### config.mk
export PLATFORM = ihp-sg13g2
export DESIGN_NAME = pwm_deadtime_gate_stage
export DESIGN_NICKNAME = d
export VERILOG_FILES = /design/src/rtl/pwm_deadtime_gate_stage.sv
export SDC_FILE = /design/constraint.sdc
export NUM_CORES = 1
export LEC_CHECK = 0
export BUFFER_PORTS_ARGS = -buffer_cell sg13g2_buf_4
export CAP_MARGIN = 15
export CORE_MARGIN = 25
export CORE_UTILIZATION = 55
export CTS_CLUSTER_DIAMETER = 40
export DETAILED_ROUTE_END_ITERATION = 10
export PLACE_DENSITY = 0.79
export SYNTH_ARGS = -nofsm -noshare
export SYNTH_HDL_FRONTEND = slang
export SYNTH_SLANG_ARGS = --single-unit
export TNS_END_PERCENT = 30
### constraint.sdc
create_clock -name wb_clk_i -period 0.99 [get_ports wb_clk_i]
set_input_delay 0.099 -clock wb_clk_i [delete_from_list [all_inputs] [get_ports wb_clk_i]]
set_output_delay 0.099 -clock wb_clk_i [all_outputs]
set_load 0.02 [all_outputs]
### src/rtl/pwm_deadtime_gate_stage.sv
// Complementary gate stage: one break-before-make FSM per PWM channel, plus a latched over-current fault.
// Optional macro FAULT_FILTER_EN requires FILT_CYCLES consecutive fault samples before the fault latches.
module pwm_deadtime_gate_stage #(
  parameter int NCH         = 4,
  parameter int DT_W        = 8,
  parameter int FILT_CYCLES = 4
) (
  input  logic            wb_clk_i,
  input  logic            wb_rst_ni,
  input  logic            enable_i,
  input  logic [NCH-1:0]  pwm_i,
  input  logic [DT_W-1:0] dead_time_i,
  input  logic            fault_i,
  input  logic            fault_clr_i,
  output logic [NCH-1:0]  gate_hs_o,
  output logic [NCH-1:0]  gate_ls_o,
  output logic            fault_o,
  output logic            irq_o
);

  typedef enum logic [2:0] {
    ST_IDLE  = 3'd0,
    ST_DT_HS = 3'd1,
    ST_HS    = 3'd2,
    ST_DT_LS = 3'd3,
    ST_LS    = 3'd4
  } state_e;

  state_e          state_q [NCH];
  state_e          state_d [NCH];
  logic [DT_W-1:0] cnt_q   [NCH];
  logic [DT_W-1:0] cnt_d   [NCH];

  logic fault_q, fault_d;
  logic irq_q, irq_d;
  logic fault_now;
  logic run;

`ifdef FAULT_FILTER_EN
  localparam int FW = $clog2(FILT_CYCLES + 1);
  localparam logic [FW-1:0] FILT_MAX = FW'(FILT_CYCLES);
  localparam logic [FW-1:0] FILT_THR = FW'(FILT_CYCLES - 1);

  logic [FW-1:0] filt_q, filt_d;

  // Consecutive-sample counter; the current sample completes the run when the count already sits at FILT_CYCLES-1.
  always_comb begin
    filt_d = '0;
    if (fault_i) begin
      filt_d = (filt_q == FILT_MAX) ? FILT_MAX : filt_q + 1'b1;
    end
  end

  assign fault_now = fault_i && (filt_q >= FILT_THR);

  always_ff @(posedge wb_clk_i) begin
    if (!wb_rst_ni) begin
      filt_q <= '0;
    end else begin
      filt_q <= filt_d;
    end
  end
`else
  logic unused_filt;

  assign fault_now   = fault_i;
  assign unused_filt = (FILT_CYCLES > 0);
`endif

  // A fresh fault always beats a simultaneous clear request.
  always_comb begin
    fault_d = fault_q;
    irq_d   = 1'b0;
    if (fault_now) begin
      fault_d = 1'b1;
      irq_d   = ~fault_q;
    end else if (fault_clr_i && !fault_i && fault_q) begin
      fault_d = 1'b0;
    end
  end

  assign run = enable_i & ~fault_q & ~fault_now;

  always_comb begin
    for (int c = 0; c < NCH; c++) begin
      state_d[c] = state_q[c];
      cnt_d[c]   = cnt_q[c];
      if (!run) begin
        state_d[c] = ST_IDLE;
      end else begin
        unique case (state_q[c])
          ST_IDLE: begin
            cnt_d[c]   = dead_time_i;
            state_d[c] = pwm_i[c] ? ST_DT_HS : ST_DT_LS;
          end
          ST_DT_HS: begin
            if (!pwm_i[c]) begin
              state_d[c] = ST_DT_LS;
              cnt_d[c]   = dead_time_i;
            end else if (cnt_q[c] == '0) begin
              state_d[c] = ST_HS;
            end else begin
              cnt_d[c] = cnt_q[c] - 1'b1;
            end
          end
          ST_HS: begin
            if (!pwm_i[c]) begin
              state_d[c] = ST_DT_LS;
              cnt_d[c]   = dead_time_i;
            end
          end
          ST_DT_LS: begin
            if (pwm_i[c]) begin
              state_d[c] = ST_DT_HS;
              cnt_d[c]   = dead_time_i;
            end else if (cnt_q[c] == '0) begin
              state_d[c] = ST_LS;
            end else begin
              cnt_d[c] = cnt_q[c] - 1'b1;
            end
          end
          ST_LS: begin
            if (pwm_i[c]) begin
              state_d[c] = ST_DT_HS;
              cnt_d[c]   = dead_time_i;
            end
          end
          default: begin
            state_d[c] = ST_IDLE;
          end
        endcase
      end
    end
  end

  always_ff @(posedge wb_clk_i) begin
    if (!wb_rst_ni) begin
      for (int c = 0; c < NCH; c++) begin
        state_q[c] <= ST_IDLE;
        cnt_q[c]   <= '0;
      end
      fault_q <= 1'b0;
      irq_q   <= 1'b0;
    end else begin
      for (int c = 0; c < NCH; c++) begin
        state_q[c] <= state_d[c];
        cnt_q[c]   <= cnt_d[c];
      end
      fault_q <= fault_d;
      irq_q   <= irq_d;
    end
  end

  // Gates decode straight from registered state so they cannot glitch or overlap.
  always_comb begin
    gate_hs_o = '0;
    gate_ls_o = '0;
    for (int c = 0; c < NCH; c++) begin
      gate_hs_o[c] = (state_q[c] == ST_HS);
      gate_ls_o[c] = (state_q[c] == ST_LS);
    end
  end

  assign fault_o = fault_q;
  assign irq_o   = irq_q;

endmodule

# Word-level counts from Yosys, hierarchy flattened
# Memories as Yosys holds them, arrays and structs flattened.
# Cells that the tools add are included.
# W data, S select, Z words.
classes:
  mux: 76
  reduce_logical: 13
  addsub: 4
  eq_ne: 16
  bitwise: 12
ops:
  columns: ["operator", "n"]
  rows:
  - ["$mux W8", 28]
  - ["$pmux W8 S5", 4]
  - ["$mux W3", 32]
  - ["$pmux W3 S5", 4]
  - ["$logic_not A8 Y1", 4]
  - ["$sub A8 B1 Y8 const B", 4]
  - ["$eq A3 B2 Y1 const B", 8]
  - ["$eq A3 B1 Y1 const B", 4]
  - ["$eq A3 B3 Y1 const B", 4]
  - ["$logic_not A3 Y1", 4]
  - ["$mux W2", 4]
  - ["$or A1 B1 Y1", 8]
  - ["$mux W1", 4]
  - ["$and A1 B1 Y1", 2]
  - ["$logic_and A1 B1 Y1", 2]
  - ["$not A1 Y1", 2]
  - ["$reduce_and A2 Y1", 1]
  - ["$reduce_bool A2 Y1", 1]
  - ["$logic_not A1 Y1", 1]
totals:
  ramBits: 44
  out_inout_bits: 10
  n_memories: 2
  ff_bits: 2
memory_table:
  columns: ["name", "words", "width", "read_ports", "rd_clocked_by_memory_dff", "write_ports", "line_no", "source"]
  rows:
  - ["cnt_q", 4, 8, 4, 0, 4, "31", "logic [DT_W-1:0] cnt_q [NCH];"]
  - ["state_q", 4, 3, 4, 0, 4, "29", "state_e state_q [NCH];"]

# Logic depth before layout (Yosys ltp)
# An unclocked memory read counts as a cell.
depth:
  depth_word: 7
  mapped_depth: 7

# Least setup slack after synthesis
# Ideal clock, no wire load.
synth_path:
  path_type: "register -> register"
  startpoint: "mem cnt_q[2][0]"
  endpoint: "mem cnt_q[2][4]"
  stages_incl_launch_ff: 8
  path_slack_ps: 5
  t_arrival_ps: 858
  required_time_ps: 863
  synth_period_minus_slack_ps: 985
  path_cell_list: "dfrbpq_1 -> buf_4 -> or4_1 -> buf_1 -> nor3_1 -> mux2_1 -> nand3_1 -> o21ai_1"
synth_rtl:
  columns: ["element", "line_no"]
  rows:
  - ["start, declared", "31"]

==> results.ini <==
[run_status]
status=finished, violations left
failed_checks=negative setup slack

[worst_setup_path]
cp-end-kind=flip-flop
slowest_stage=or4_1
r2r_slack_ns=-0.06
critPathMaxStageDelay_ns=0.28
r2r_end=cnt_q[2][4]$_SDFFE_PN0P_
crit_chain=or4_1, buf_1, nor3_2, mux2_1, nand3_1, o21ai_1
crit_fanout=5
worst-endpoint-arrival_ns=1.15
cp.required_ns=1.09
timing.rr.start=cnt_q[2][2]$_SDFFE_PN0P_
critical_path_class=flip-flop to flip-flop
critPathLaunchType=flip-flop
reg2reg_depth=6

[drt]
maxUsedRoutingLayer=Metal4
metal2Wirelength_um=6790
drt_pass1_iterations=4
drt-initial-drc-count=248
ant_nets=0
wl_metal4_um=563
wl_metal3_um=4930
totalWireLength_um=12300
wl_per_cell_um=21.4
vias=3367
drcViolationCount=0
viasPerCell=5.87

[pwr]
ir_drop_mv=7.30
swShare=0.204
clock_power_share=0.186
pwr-share-comb=0.169
leakagePower_uw=0.234
intPower_uw=3260
p_seq_frac=0.645
switchingPower_uw=834
powerDensity_nw_per_um2=541

[sta]
hold_slack_ns=0.0192
clock-skew-final_ns=0.00483
fin_crit_sh=1.06
setup-tns-final_ns=-0.127
worst_slew_margin_rel=0.905
layout_setup_ws_ns=-0.0593
tightest_slew_ns=0.239
drv_fanout=0
fin_crit_ns=1.05
slew_viol_final=0
setup_viol=10
max_freq_ghz=0.953
rsz0062_at_grt=yes
finalHoldViolCount=0

[clocking]
tritoncts=done
cts_buffer_depth=2
holdBufCountCts=0
path_clk_slew_ns=0.05
cts.sinks=46
cts_htree_levels=3
cts_buffers=9
cts_root_buf=buf_4
clk_latency_ns=0.23

[finish]
regArea_um2=2270
multi_input_area_um2=3400
nNetsFinal=591
final_layout_size_suffix_gt1_frac=0.206
n_antenna_cell=0
instances_no_fill=574
nFillCells=505
syn2layout_area_growth_pct=27.1

[grt]
grt_pass1_vias=3279
antenna_found_initial=0
overflow=0
grt_start_max_net_pins=9
grt_use_total=0.0687
grt_pass1_wl_um=19000

[yosys]
yosysWarnings=1
synth_cells=429
ys_seq_elements=46
syn-cell-area_um2=5950
ys_types=36
ys_seq_area_frac=0.379
synth.avg_cell_area_um2=13.9
synth_ff_type=dfrbpq_1

[die]
die_w_um=154
initial_core_util=0.565
rows=27
die_h_um=154
taps=0
pin_count=27
die-area_um2=23700
core-area_um2=10500

[place]
dpl.hpwl_um=9240
gp_congestion=0.480
dpl.cell_count=547
port_buffers=26

[run]
max_cap_viol_count=0

[worst_hold_path]
holdPathStages=2
hp-class=primary input to flip-flop
hold_start=pwm_i[2]
hold_path_end=state_q[2][2]$_SDFFE_PN0P_

-- critical path: cells and delay by family (launching register included) --
kind,cells,cell delay (ns)
AO/OA/AOI/OAI,1,0.07
multiplexers,1,0.10
buffers and inverters,1,0.10
AND/OR/NAND/NOR,3,0.42
flip-flops,1,0.21
-- kinds of logic (layout without fill, tap and decap cells) --
group / Yosys count / count (layout) / synth area share
AND/OR/NAND/NOR: 201 / 201 / 0.313
AO/OA/AOI/OAI: 110 / 110 / 0.176
buffers and inverters: 53 / 153 / 0.0778
flip-flops: 46 / 46 / 0.379
multiplexers: 14 / 14 / 0.0427
XOR/XNOR: 4 / 4 / 0.00976
other: 1 / 46 / 0.00122
-- placed cells by master, fill, tap and decap left out, types with 5 or more instances in the layout --
master,instances
nor2_1,26
buf_8,12
buf_2,6
and2_2,6
or2_1,5
nor3_2,11
nand2_2,7
a22oi_1,13
inv_1,19
buf_4,38
tiehi,46
buf_1,76
nand3_1,26
a21oi_1,47
mux2_1,14
nor2_2,5
nor2b_2,7
and2_1,20
dfrbpq_1,36
nand2_1,24
nor3_1,22
nand2b_1,14
nor2b_1,5
nor4_2,8
dfrbpq_2,10
o21ai_1,42
-- flip-flops by register name (all words and copies together), names as in the netlist --
signal,count
fault_o,1
irq_o,1
cnt_q,32
state_q,12
-- Yosys cell counts (2+ instances only) --
master / instances / area (µm²)
a21oi_1: 49 / 445
dfrbpq_1: 46 / 2250
o21ai_1: 42 / 381
nor2_1: 31 / 225
nor3_1: 31 / 281
and2_1: 26 / 236
nand2_1: 26 / 189
nand3_1: 26 / 236
inv_1: 18 / 98.0
nand2b_1: 15 / 136
mux2_1: 14 / 254
a22oi_1: 13 / 141
buf_2: 13 / 118
buf_4: 12 / 174
nor2b_1: 11 / 99.8
buf_1: 9 / 65.3
nand2_2: 5 / 54.4
nor4_1: 5 / 54.4
nor4_2: 5 / 109
or2_1: 5 / 45.4
xor2_1: 4 / 58.1
nand4_1: 3 / 32.7
or3_1: 3 / 38.1
a21o_1: 2 / 25.4
a221oi_1: 2 / 29.0
nor3_2: 2 / 32.7
or4_1: 2 / 29.0
-- metal layers --
layer   up-vias  GRT usage
Metal1     1774          -
Metal2     1497      0.183
Metal3       96     0.0982
Metal4        0    0.00384
Metal5        -          0
-- power groups by stage --
stage	registers [µW]	logic (µW)	clock network [µW]
floorplan	2670	398	0
global placement	2660	588	0
global route	2640	759	846
CTS	2630	618	782
finish	2640	693	762
detailed placement	2670	606	0
-- stage by stage --
stage / util / setup WS (ns) / total power, µW / instance area [µm²]
6_report: 0.718 / -0.0593 / 4100 / 7560
5_1_grt: 0.718 / -0.0913 / 4250 / 7560
4_1_cts: 0.685 / -0.00804 / 4040 / 7220
3_5_place_dp: 0.665 / -0.104 / 3270 / 7010
3_3_place_gp: 0.665 / -0.0645 / 3250 / 7010
2_1_floorplan: - / 0.00467 / 3060 / 6280
-- final cells by class --
| type | count | share of cell area |
|---|---|---|
| Clock buffer | 9 | 0.0173 |
| Sequential cell | 46 | 0.300 |
| Tie cell | 46 | 0.0441 |
| Clock inverter | 2 | 0.00144 |
| Timing Repair Buffer | 123 | 0.173 |
| Multi-Input combinational cell | 329 | 0.450 |
| Inverter | 19 | 0.0142 |
-- repair_timing --
| action | in CTS | in global routing |
|---|---|---|
| hold endpoints to repair | 0 | 0 |
| pin swaps | 6 | 28 |
| resized for setup | 13 | 47 |
| setup endpoints to repair | 15 | 51 |
| setup buffers | 2 | 14 |
-- how the worst max path moves through the flow --
stage | from | endpoint | slack [ns] | depth (start not counted)
floorplan | cnt_q[2][0]$_SDFFE_PN0P_ | cnt_q[2][4]$_SDFFE_PN0P_ | 0.005 | 7
global placement | enable_i | cnt_q[1][0]$_SDFFE_PN0P_ | -0.06 | 8
detailed placement | enable_i | cnt_q[0][6]$_SDFFE_PN0P_ | -0.10 | 8
CTS | cnt_q[2][3]$_SDFFE_PN0P_ | cnt_q[2][6]$_SDFFE_PN0P_ | -0.008 | 4
global route | cnt_q[2][2]$_SDFFE_PN0P_ | cnt_q[2][4]$_SDFFE_PN0P_ | -0.09 | 6
finish | cnt_q[2][2]$_SDFFE_PN0P_ | cnt_q[2][4]$_SDFFE_PN0P_ | -0.06 | 6
Power figures use the tool's default switching activity.
